<file path="src/rtl/lite_fetch_pkg.sv">
`default_nettype none
// ============================================================================
//  Package     : lite_fetch_pkg
//  Description : Shared state encoding, opcode-length bit and helper for the
//                instruction fetch stage.
//  Revision    : 1.0 - initial release
// ============================================================================
package lite_fetch_pkg;

   // Fetch FSM states; the 3-bit encoding is relied on by the fetch unit.
   typedef enum logic [2:0] {
      IDLE      = 3'd0,
      ISSUE_OP  = 3'd1,
      WAIT_OP   = 3'd2,
      ISSUE_ARG = 3'd3,
      WAIT_ARG  = 3'd4,
      HOLD      = 3'd5,
      SQUASH    = 3'd6
   } fetch_state_e;

   // Opcode bit that marks a two-byte instruction.
   localparam int LONG_BIT = 7;

   // True in the states that drive a ROM read strobe.
   function automatic logic is_issue(input logic [2:0] st);
      return (st == ISSUE_OP) || (st == ISSUE_ARG);
   endfunction

endpackage
`default_nettype wire

</file>
<file path="src/rtl/fetch_unit_if.sv">
`default_nettype none
// ============================================================================
//  Interface   : fetch_unit_if
//  Description : ROM read bus, jump redirect and instruction valid/ready
//                handshake of the fetch stage. master = fetch unit side,
//                slave = ROM / core side.
//  Revision    : 1.0 - initial release
// ============================================================================
interface fetch_unit_if #(
   parameter int size_addr = 8
) ();

   logic                 rom_read;
   logic [size_addr-1:0] rom_address;
   logic                 rom_ready;
   logic [7:0]           rom_data;

   logic                 jump;
   logic [size_addr-1:0] jump_addr;

   logic                 instr_valid;
   logic                 instr_ready;
   logic [7:0]           instr_opcode;
   logic [7:0]           instr_operand;
   logic                 instr_long;
   logic [size_addr-1:0] instr_pc;

   modport master (
      output rom_read, rom_address,
      input  rom_ready, rom_data,
      input  jump, jump_addr,
      output instr_valid, instr_opcode, instr_operand, instr_long, instr_pc,
      input  instr_ready
   );

   modport slave (
      input  rom_read, rom_address,
      output rom_ready, rom_data,
      output jump, jump_addr,
      input  instr_valid, instr_opcode, instr_operand, instr_long, instr_pc,
      output instr_ready
   );

endinterface
`default_nettype wire

</file>
<file path="src/rtl/fetch_unit.sv">
`default_nettype none
// ============================================================================
//  Module      : fetch_unit
//  Description : Instruction fetch stage. Walks the PC through the program
//                ROM one byte at a time (single read in flight), assembles
//                one- or two-byte instructions and offers them to the core on
//                a valid/ready handshake. Jumps redirect at any time.
//  Revision    : 1.0 - initial release
// ============================================================================
module fetch_unit
   import lite_fetch_pkg::*;
#(
   parameter int          size_addr = 8,
   parameter int unsigned reset_pc  = 0
) (
   input  logic         clk,
   input  logic         rst_n,
   fetch_unit_if.master bus
);

   localparam logic [2:0] ST_IDLE      = IDLE;
   localparam logic [2:0] ST_ISSUE_OP  = ISSUE_OP;
   localparam logic [2:0] ST_WAIT_OP   = WAIT_OP;
   localparam logic [2:0] ST_ISSUE_ARG = ISSUE_ARG;
   localparam logic [2:0] ST_WAIT_ARG  = WAIT_ARG;
   localparam logic [2:0] ST_HOLD      = HOLD;
   localparam logic [2:0] ST_SQUASH    = SQUASH;

   localparam logic [size_addr-1:0] PC_INIT = size_addr'(reset_pc);
   localparam logic [size_addr-1:0] PC_STEP = size_addr'(1);

   logic [2:0]           state;
   logic [2:0]           state_nxt;
   logic [size_addr-1:0] pc;
   logic [7:0]           opcode;
   logic [7:0]           operand;
   logic                 is_long;
   logic [size_addr-1:0] op_pc;

   logic jump_taken;
   logic op_done;
   logic arg_done;

   // A jump is ignored only in IDLE; a returning byte is consumed only in a
   // WAIT state and only when no jump overrides it in the same cycle.
   assign jump_taken = bus.jump && (state != ST_IDLE);
   assign op_done    = (state == ST_WAIT_OP)  && bus.rom_ready && !jump_taken;
   assign arg_done   = (state == ST_WAIT_ARG) && bus.rom_ready && !jump_taken;

   // Next-state selection; a jump overrides every other transition.
   always_comb begin
      state_nxt = state;
      case (state)
         ST_IDLE:      state_nxt = ST_ISSUE_OP;
         ST_ISSUE_OP:  state_nxt = ST_WAIT_OP;
         ST_WAIT_OP: begin
            if (bus.rom_ready) begin
               state_nxt = bus.rom_data[LONG_BIT] ? ST_ISSUE_ARG : ST_HOLD;
            end
         end
         ST_ISSUE_ARG: state_nxt = ST_WAIT_ARG;
         ST_WAIT_ARG: begin
            if (bus.rom_ready) begin
               state_nxt = ST_HOLD;
            end
         end
         ST_HOLD: begin
            if (bus.instr_ready) begin
               state_nxt = ST_ISSUE_OP;
            end
         end
         ST_SQUASH:    state_nxt = ST_ISSUE_OP;
         default:      state_nxt = ST_IDLE;
      endcase
      // A read issued in the jump cycle is still in flight, so it is
      // drained through SQUASH; otherwise the redirect fetch starts at once.
      if (jump_taken) begin
         state_nxt = is_issue(state) ? ST_SQUASH : ST_ISSUE_OP;
      end
   end

   // State, PC and instruction registers.
   always_ff @(posedge clk or negedge rst_n) begin
      if (!rst_n) begin
         state   <= ST_IDLE;
         pc      <= PC_INIT;
         opcode  <= 8'h00;
         operand <= 8'h00;
         is_long <= 1'b0;
         op_pc   <= '0;
      end else begin
         state <= state_nxt;
         if (jump_taken) begin
            pc <= bus.jump_addr;
         end else if (op_done) begin
            opcode  <= bus.rom_data;
            is_long <= bus.rom_data[LONG_BIT];
            op_pc   <= pc;
            pc      <= pc + PC_STEP;
            if (!bus.rom_data[LONG_BIT]) begin
               operand <= 8'h00;
            end
         end else if (arg_done) begin
            operand <= bus.rom_data;
            pc      <= pc + PC_STEP;
         end
      end
   end

   // Moore outputs, decoded from state and registers only.
   assign bus.rom_read      = is_issue(state);
   assign bus.rom_address   = pc;
   assign bus.instr_valid   = (state == ST_HOLD);
   assign bus.instr_opcode  = opcode;
   assign bus.instr_operand = operand;
   assign bus.instr_long    = is_long;
   assign bus.instr_pc      = op_pc;

endmodule
`default_nettype wire

</file>
<file path="src/flat_wrapper.sv">
// flat-port wrapper written by rule: the top's interface ports become plain ports
module fetch_unit_flat import lite_fetch_pkg::*;
#(
   parameter int          size_addr = 8,
   parameter int unsigned reset_pc  = 0
)
  (clk, rst_n, bus_rom_read, bus_rom_address, bus_rom_ready, bus_rom_data, bus_jump, bus_jump_addr, bus_instr_valid, bus_instr_opcode, bus_instr_operand, bus_instr_long, bus_instr_pc, bus_instr_ready);
  fetch_unit_if #(.size_addr(size_addr)) bus_i ();
  input  logic clk;
  input  logic rst_n;
  output wire logic [$bits(bus_i.rom_read)-1:0] bus_rom_read;
  output wire logic [$bits(bus_i.rom_address)-1:0] bus_rom_address;
  input wire logic [$bits(bus_i.rom_ready)-1:0] bus_rom_ready;
  input wire logic [$bits(bus_i.rom_data)-1:0] bus_rom_data;
  input wire logic [$bits(bus_i.jump)-1:0] bus_jump;
  input wire logic [$bits(bus_i.jump_addr)-1:0] bus_jump_addr;
  output wire logic [$bits(bus_i.instr_valid)-1:0] bus_instr_valid;
  output wire logic [$bits(bus_i.instr_opcode)-1:0] bus_instr_opcode;
  output wire logic [$bits(bus_i.instr_operand)-1:0] bus_instr_operand;
  output wire logic [$bits(bus_i.instr_long)-1:0] bus_instr_long;
  output wire logic [$bits(bus_i.instr_pc)-1:0] bus_instr_pc;
  input wire logic [$bits(bus_i.instr_ready)-1:0] bus_instr_ready;
  assign bus_rom_read = bus_i.rom_read;
  assign bus_rom_address = bus_i.rom_address;
  assign bus_i.rom_ready = bus_rom_ready;
  assign bus_i.rom_data = bus_rom_data;
  assign bus_i.jump = bus_jump;
  assign bus_i.jump_addr = bus_jump_addr;
  assign bus_instr_valid = bus_i.instr_valid;
  assign bus_instr_opcode = bus_i.instr_opcode;
  assign bus_instr_operand = bus_i.instr_operand;
  assign bus_instr_long = bus_i.instr_long;
  assign bus_instr_pc = bus_i.instr_pc;
  assign bus_i.instr_ready = bus_instr_ready;
  fetch_unit #(.size_addr(size_addr), .reset_pc(reset_pc)) u_core (.clk(clk), .rst_n(rst_n), .bus(bus_i));
endmodule
</file>
<file path="config.mk">
export PLATFORM = ihp-sg13g2
export DESIGN_NAME = fetch_unit_flat
export DESIGN_NICKNAME = d
export VERILOG_FILES = /design/src/rtl/lite_fetch_pkg.sv /design/src/rtl/fetch_unit_if.sv /design/src/rtl/fetch_unit.sv /design/src/flat_wrapper.sv
export SDC_FILE = /design/constraint.sdc
export NUM_CORES = 1
export LEC_CHECK = 0
export BUFFER_PORTS_ARGS = -buffer_cell sg13g2_buf_4
export CORE_AREA = 20 20 104 107
export DETAILED_ROUTE_END_ITERATION = 8
export DIE_AREA = 0 0 124 127
export PLACE_DENSITY_LB_ADDON = 0.3
export SLEW_MARGIN = 40
export SYNTH_ARGS = -nofsm -noshare
export SYNTH_HDL_FRONTEND = slang
export SYNTH_SLANG_ARGS = --single-unit
</file>
<file path="constraint.sdc">
create_clock -name clk -period 0.95 [get_ports clk]
set_input_delay 0.0475 -clock clk [delete_from_list [all_inputs] [get_ports clk]]
set_output_delay 0.0475 -clock clk [all_outputs]
set_load 0.03 [all_outputs]
</file>
==> results.rst, run 1 <==
.. list-table::
   :header-rows: 1

   * - Metric
     - Value
   * - Routed wire length per instance
     - ~24 um
   * - Setup repair after global routing missed its margin
     - true
   * - Result of the run
     - complete, but fails checks
   * - Required time of the worst setup path
     - 1040 ps
   * - Hold Vio Cnt, Final
     - 0
   * - Area occupied by registers
     - roughly 1700 um2
   * - Share of layout cells above drive strength 1
     - about a third
   * - Sequential fraction of the synthesis area
     - 53.63%
   * - Violated checks
     - negative setup slack
   * - Post-Syn Nets
     - 190
   * - Number of buffer and inverter stages on the critical path
     - 1
   * - Last weighted congestion value of the routability-driven placer
     - between 0.4 and 0.5
   * - Overall routed net length
     - between 6000 and 7000 um
   * - Worst-path cell chain
     - xor2_1 -> nand3_1 -> buf_2 -> o21ai_1 -> nand4_1
   * - Static leakage
     - approximately 190 nW
   * - Arrival time at the worst endpoint
     - approximately 1100 ps
   * - Initial antenna violation count
     - 0
   * - Most frequent standard cell in the layout excluding fill and tap cells
     - buf_4
   * - Largest driver fanout on the critical path
     - 7
   * - Launching element type of the critical path
     - register
   * - Die Span X
     - between 100 and 150 um
   * - Slew HR
     - roughly 90%
   * - Worst setup margin
     - -14.21 ps
   * - Part of the cycle the worst path needs
     - 101.5%
   * - Metal3 layer wire length in the routed design
     - roughly 2600 um
   * - # fillers
     - approximately 360
   * - Power per unit of standard cell area
     - 1519 nW/um2
   * - Type of destination of the critical path
     - register
   * - Max-slew violations
     - 0
   * - Quantity of I/O buffers inserted on ports
     - 55
   * - Number of vias per cell
     - around 5.4
   * - GRT Total Usage
     - ~6.0%
   * - Drt initial violations
     - 37
   * - Maximum single-stage delay on the critical path
     - 220 ps
   * - Crit path kind
     - reg -> reg
   * - Total chip power
     - just under 7 mW
   * - First-pass GRT wire length
     - just over 10,000 um
   * - Post-route ant nets
     - 0
   * - DRC errors left
     - 0
   * - Synth Warn #
     - 1
   * - Worst clock skew on the final layout
     - 6.484 ps
   * - Top library cells by usage in the layout, fill and taps aside
     - buf_4, buf_1, dfrbpq_1
   * - Buffers from clock root to sink, at most
     - 2
   * - Worst-skew pair later-pin latency
     - roughly 220 ps
   * - Max stage delay cell, worst path
     - dfrbpq_2
   * - Sum of routed wire segments on Metal2
     - 3856 um
   * - H-tree depth reported by CTS
     - 3
   * - Setup tns final
     - -25.91 ps
   * - Multi-input gate area
     - 1276 um2
   * - Max-fanout violation count
     - 0
   * - Type of the worst min-delay path
     - in -> reg
   * - Max frequency
     - around 1000 MHz
   * - Worst VDD drop
     - about 0.017 V
   * - Clock buffers created by TritonCTS
     - 9
   * - Tap cells
     - 0
   * - Starting utilization of the core area
     - about 46%
   * - Placed wire-length estimate after detailed placement
     - around 5000 um
   * - Synth Cell Area
     - 3197 um2
   * - Clock transition time at the flip-flop clock pins of the worst setup and hold paths
     - ~40 ps
   * - Clock tree root driver cell
     - buf_4
   * - Maximum capacitance violations
     - 0
   * - Number of clock sinks seen by CTS
     - 35
   * - Boundary pin count
     - 56
   * - Post-Syn Instances
     - 169
   * - Avg Cell Area, Syn
     - about 19 um2
   * - Post-synthesis register bit count
     - 35
   * - Vias in the first global route
     - 1,568
   * - Amount of wire on Metal4 after detailed routing
     - 112 um
   * - CTS tree
     - done
   * - Area enclosed by the die boundary
     - between 15,000 and 20,000 um2
   * - First-pass iteration count of the detailed router
     - 4
   * - Via count
     - ~1,500
   * - Slew of the pin with the lowest slew margin
     - between 200 and 250 ps
   * - Number of setup violations in the final report
     - 2
   * - Time the worst path needs with I/O delays and setup
     - roughly 960 ps
   * - Chip Height
     - between 100 and 150 um
   * - Number of distinct library cell variants in the gate-level netlist after synthesis
     - 27
   * - Layout net count
     - ~290
   * - Area growth from synthesis to layout
     - 39.22%
   * - Pin count of the biggest net entering global routing
     - 9
   * - Number of placement rows
     - 22
   * - Ant. Diodes
     - 0
   * - Core ar.
     - a little under 7000 um2
   * - Global route total overflow
     - 0
   * - Main synth FF type
     - dfrbpq_1
   * - Largest delay contributor family on the critical path
     - simple AND/OR/NAND/NOR gates
-- per-stage QoR --
stage | setup slack, ps | utilization, % | area, um2 | hold WS [ps] | cells
after floorplan | 8.554 | - | 3202 | 143.1 | 169
after global placement | -24.44 | 59.12 | 4106 | 208.6 | 247
after detailed placement | -45.77 | 59.12 | 4106 | 214.1 | 247
after CTS | -7.719 | 63.06 | 4380 | 0.5377 | 270
after global routing | -102.2 | 64.08 | 4451 | 0.01325 | 273
final | -14.21 | 64.08 | 4451 | 10.38 | 273
-- layer usage --
| layer | share of wire (%) | global-route usage [%] | vias to the layer above |
|---|---|---|---|
| Metal5 | 0 | 0 | - |
| Metal4 | 1.7 | 0 | 0 |
| Metal3 | 40 | 8.404 | 22 |
| Metal2 | 59 | 16.82 | 638 |
| Metal1 | - | - | 806 |
-- where the power goes --
part	switching [mW]	internal (mW)	total [mW]
Clock	0.365	0.386	0.752
Combinational	1.43	1.37	2.80
Sequential	0.283	2.93	3.21
-- flip-flops by register name, summed over array words and instances, names as in the netlist --
signal	flops
u_core.state	3
u_core.bus.instr_opcode	7
u_core.bus.rom_address	8
u_core.bus.instr_pc	8
u_core.bus.instr_long	1
u_core.bus.instr_operand	8
-- cells by family after synthesis --
kind of cell / count (synthesis) / share of synthesized area [%]
and+or+nand+nor: 64 / 18.50
DFF: 35 / 53.63
AOI/OAI and AO/OA: 25 / 7.208
muxes: 20 / 11.35
buffers and inverters: 20 / 7.037
xor gates and xnor gates: 5 / 2.270
-- final timing paths --
| path | from | to | slack (ps) | cells past startpoint |
|---|---|---|---|---|
| max in group asynchronous | rst_n | u_core.bus.instr_pc[1] | 570 | 3 |
| worst min-delay path | bus_jump | u_core.state[0] | 10 | 3 |
| worst min register to register | u_core.bus.instr_pc[4] | u_core.bus.instr_pc[4] | 280 | 2 |
| worst max register to register | u_core.state[1] | u_core.bus.rom_address[7] | -10 | 5 |
| worst max-delay path | u_core.state[1] | u_core.bus.rom_address[7] | -10 | 5 |
| min in group asynchronous | rst_n | u_core.bus.rom_address[0] | 20 | 1 |
-- synth_stat cells (4+ instances only) --
cell      count  area, um2
a21oi_1       9      81.65
and2_1        9      81.65
buf_2         4      36.29
buf_4         7      101.6
dfrbpq_1     35       1715
inv_1         6      32.66
mux2_1       20      362.9
nand2_1      17      123.4
nand2b_1      4      36.29
nand3_1      10      90.72
nand4_1       6      65.32
o21ai_1      15      136.1
or4_1         4      58.06
-- worst min-delay path: stages --
cell and delay (ps):
buf_4 80, a21oi_1 50, nor2_1 30
-- timing repair --
action | 4_1_cts | 5_1_grt
hold buffers | 3 | 1
gates resized for setup | 11 | 7
setup endpoints to repair | 16 | 20
endpoints found under the hold margin | 3 | 1
setup buffers | 4 | 2
pin swaps | 6 | 12
-- cell type report --
cell class | count | share of cell area (%)
Sequential cell | 35 | 38.77
Timing Repair Buffer | 102 | 27.97
Clock buffer | 11 | 3.261
Clock inverter | 5 | 0.6115
Inverter | 6 | 0.7338
Multi-Input combinational cell | 114 | 28.66
No activity file was read; power rests on OpenSTA's default activity.
==> run 2, diff against run 1 <==
ABC_AREA = 1   (was unset)
CORE_AREA = 20 20 102 105   (was 20 20 104 107)
DIE_AREA = 0 0 122 125   (was 0 0 124 127)
==> run 2 against run 1 <==
  * Highest routed layer unchanged
  * Clock power is 1% lower
  * Cell area is 3.6% higher
  * Non-clock buffer count is 3 higher
  * The flow still finishes with violations (negative setup slack)
==> results.rst, run 2 <==
.. list-table::
   :header-rows: 1

   * - Metric
     - Value
   * - Global route total overflow
     - 0 (unchanged)
   * - Largest delay contributor family on the critical path
     - simple AND/OR/NAND/NOR gates
   * - Worst clock skew on the final layout
     - 5.374 ps (-1.110 ps)
   * - Violated checks
     - negative setup slack
   * - Ant. Diodes
     - 0 (unchanged)
   * - Synth Warn #
     - 1 (unchanged)
   * - Worst setup margin
     - -66.98 ps (-52.77 ps)
   * - Post-Syn Instances
     - 186 (+10%)
   * - Crit path kind
     - reg -> reg
   * - Arrival time at the worst endpoint
     - 1110 ps (+60 ps)
   * - Main synth FF type
     - dfrbpq_1
   * - Most frequent standard cell in the layout excluding fill and tap cells
     - buf_4
   * - Setup tns final
     - -723.0 ps (-697.1 ps)
   * - Register share of total power
     - 47.1% (-0.4 points)
   * - Top-count cell post-synth
     - nand2_1
   * - Post-route ant nets
     - 0 (unchanged)
   * - Number of vias per cell
     - 5.314 (-1.0%)
   * - Core ar.
     - 6477 um2 (-6.7%)
   * - First-pass GRT wire length
     - 10,660 um (+2.9%)
   * - Max-slew violations
     - 0 (unchanged)
   * - Top library cells by usage in the layout, fill and taps aside
     - buf_4, nand2_1, dfrbpq_1
   * - H-tree depth reported by CTS
     - 3 (unchanged)
   * - Number of buffer and inverter stages on the critical path
     - 2 (+1)
   * - Required time of the worst setup path
     - 1050 ps (about the same)
   * - Clock tree root driver cell
     - buf_4
   * - Clock transition time at the flip-flop clock pins of the worst setup and hold paths
     - 40 ps (about the same)
   * - Area enclosed by the die boundary
     - 15,250 um2 (-3.2%)
   * - Share of total power in the clock network
     - 10.5% (-0.6 points)
   * - Hold Vio Cnt, Final
     - 0 (unchanged)
   * - Metal3 layer wire length in the routed design
     - 3037 um (+16%)
   * - Launching element type of the critical path
     - register
   * - Max stage delay cell, worst path
     - dfrbpq_2
   * - Layout net count
     - 315 (+9.0%)
   * - Most used cell, CP
     - nand3_1
   * - Largest driver fanout on the critical path
     - 5 (-2)
   * - Quantity of I/O buffers inserted on ports
     - 55 (unchanged)
   * - Part of the cycle the worst path needs
     - 107.1% (+5.6 points)
   * - Switching Power
     - 2.325 mW (+12%)
   * - Type of destination of the critical path
     - register
   * - Sequential fraction of the synthesis area
     - 55.79% (+2.2 points)
   * - Chip Height
     - 125 um (-1.6%)
   * - Area growth from synthesis to layout
     - 50.06%
   * - Share of the synthesized area in the top cell type
     - 55.79% (+2.2 points)
   * - Post-placement cell count
     - 270 (+9.3%)
   * - Static leakage
     - 156.6 nW (-18%)
   * - Slew HR
     - 90.52% (+0.31 points)
   * - Boundary pin count
     - 56 (unchanged)
   * - Buffers from clock root to sink, at most
     - 2 (unchanged)
   * - Die Span X
     - 122 um (-1.6%)
   * - Result of the run
     - complete, but fails checks
   * - Maximum capacitance violations
     - 0 (unchanged)
   * - Clock buffers created by TritonCTS
     - 9 (unchanged)
   * - Type of the worst min-delay path
     - in -> async
   * - Slew of the pin with the lowest slew margin
     - 237.7 ps (-7.819 ps)
   * - Via count
     - 1,589 (+8.4%)
   * - Starting utilization of the core area
     - 47.45% (+1.4 points)
   * - Synth Cell Area
     - 3074 um2 (-3.9%)
   * - Maximum single-stage delay on the critical path
     - 220 ps (about the same)
   * - Drt initial violations
     - 59 (+59%)
   * - Sum of routed wire segments on Metal2
     - 3679 um (-4.6%)
   * - GRT Total Usage
     - 6.439% (+0.44 points)
   * - Net Sw Frac
     - 32.82% (+2.1 points)
   * - Post-Syn Nets
     - 207 (+8.9%)
   * - First-pass iteration count of the detailed router
     - 4 (unchanged)
   * - Worst VDD drop
     - 0.01468 V (-16%)
   * - CTS tree
     - done
   * - Commonest cells post-synth
     - nand2_1, dfrbpq_1, o21ai_1
   * - Routed wire length per instance
     - 22.87 um (-5.2%)
   * - Last weighted congestion value of the routability-driven placer
     - 0.5204 (+4.8%)
   * - P_int
     - 4.760 mW (+1.6%)
   * - Placed wire-length estimate after detailed placement
     - 5253 um (+2.9%)
   * - Number of placement rows
     - 21 (-4.5%)
   * - Worst-skew pair later-pin latency
     - 220 ps (about the same)
   * - Power per unit of standard cell area
     - 1536 nW/um2 (+1.1%)
   * - Worst-path cell chain
     - inv_8 -> nand3_1 -> nand2_2 -> nand3_1 -> nor2b_2 -> buf_8 -> nand3_1 -> o21ai_1
   * - Non-filler instance count after layout
     - 299 (+9.5%)
   * - Amount of wire on Metal4 after detailed routing
     - 123 um (+9.8%)
   * - Top area cells in the synthesized netlist
     - dfrbpq_1, nand2_1, o21ai_1
   * - DRC errors left
     - 0 (unchanged)
   * - Avg Cell Area, Syn
     - 16.52 um2 (-13%)
   * - Combinational share of power
     - 42.4% (+1.0 points)
   * - Setup repair after global routing missed its margin
     - true
   * - Max-fanout violation count
     - 0 (unchanged)
   * - Initial antenna violation count
     - 0 (unchanged)
   * - Pin count of the biggest net entering global routing
     - 9 (unchanged)
   * - Overall routed net length
     - 6839 um (+3.8%)
   * - Vias in the first global route
     - 1,640 (+4.6%)
   * - Number of clock sinks seen by CTS
     - 35 (unchanged)
   * - Tap cells
     - 0 (unchanged)
   * - Number of distinct library cell variants in the gate-level netlist after synthesis
     - 24 (-11%)
   * - Share of layout cells above drive strength 1
     - 34.11% (+0.78 points)
   * - Time the worst path needs with I/O delays and setup
     - 1017 ps (+52.77 ps)
   * - Number of setup violations in the final report
     - 21 (+19)
   * - Max frequency
     - 983.3 MHz (-5.2%)
   * - Cell taking the most area after synthesis
     - dfrbpq_1
   * - Post-synthesis register bit count
     - 35 (unchanged)
==> run 2: cell count changes after synthesis, sizes merged, moves of 6 or more <==
cell / change
and2: -9
nand3: +7
o21ai: +10
buf: -6
nand2: +25
mux2: -11
inv: +17
==> run 2: cells by family (layout without fill, tap and decap cells) <==
group / count (synthesis) / in the layout / synth area share (%)
AO/OA/AOI/OAI: 35 / 35 / 10.74
AND/OR/NAND/NOR: 76 / 76 / 20.48
buffers and inverters: 31 / 144 / 7.674
flip-flops: 35 / 35 / 55.79
multiplexers: 9 / 9 / 5.313
==> run 2: repair_timing <==
action,in CTS,in global routing
pin swaps,4,7
endpoints found under the setup margin,30,37
hold buffers,9,0
cloned,0,0
endpoints found under the hold margin,9,0
setup buffers,4,4
gates resized for setup,11,9
==> run 2: cell type report <==
cell class / count / area [um2]
fillers: 307 / 1865
flip-flops and latches: 35 / 1722
repair buffers: 105 / 1403
multi-input cells: 120 / 1167
inverters: 23 / 148.8
clock buffers: 11 / 145.2
clock inverters: 5 / 27.22
==> run 2: worst register-to-register path: stages (launching register included) <==
cell and delay [ps]:
dfrbpq_2 220, inv_8 30, nand3_1 100, nand2_2 60
nand3_1 110, nor2b_2 130, buf_8 110, nand3_1 80
o21ai_1 50
==> run 2: path summary, 6_finish.rpt <==
| kind | startpoint | to | slack [ps] | cells after the start |
|---|---|---|---|---|
| setup / recovery | u_core.state[2] | u_core.bus.instr_operand[3] | -70 | 8 |
| hold / removal | rst_n | u_core.bus.rom_address[2] | 30 | 1 |
| setup reg to reg | u_core.state[2] | u_core.bus.instr_operand[3] | -70 | 8 |
| hold reg to reg | u_core.bus.instr_pc[4] | u_core.bus.instr_pc[4] | 300 | 2 |
| max in group asynchronous | rst_n | u_core.bus.rom_address[0] | 610 | 2 |
| min in group clk | bus_jump_addr[0] | u_core.bus.rom_address[0] | 30 | 3 |
==> run 2: through the flow <==
stage	setup slack, ps	utilization (%)	total power [mW]	cell area, um2	hold slack [ps]
after floorplan	-91.81	-	4.817	3117	144.5
after global placement	-13.14	64.20	6.157	4159	219.4
after detailed placement	-49.68	64.20	6.222	4159	225.3
after CTS	-59.77	70.59	7.090	4572	12.70
after global routing	-145.0	71.20	7.486	4612	7.878
final	-66.98	71.20	7.085	4612	28.04
==> run 2: power by group through the flow <==
| stage | sequential, mW | combinational (mW) | clock, mW |
|---|---|---|---|
| finish | 3.34 | 3.00 | 0.743 |
| global route | 3.40 | 3.25 | 0.830 |
| floorplan | 3.87 | 0.949 | 0 |
| detailed placement | 3.36 | 2.86 | 0 |
| CTS | 3.34 | 2.99 | 0.763 |
| global placement | 3.34 | 2.82 | 0 |
==> run 2: layer usage <==
metal	vias up	GRT usage, %	part of all wire (%)
Metal2	706	16.44	54
Metal5	-	0	0
Metal4	0	0	1.8
Metal3	24	9.952	44
Metal1	859	-	-
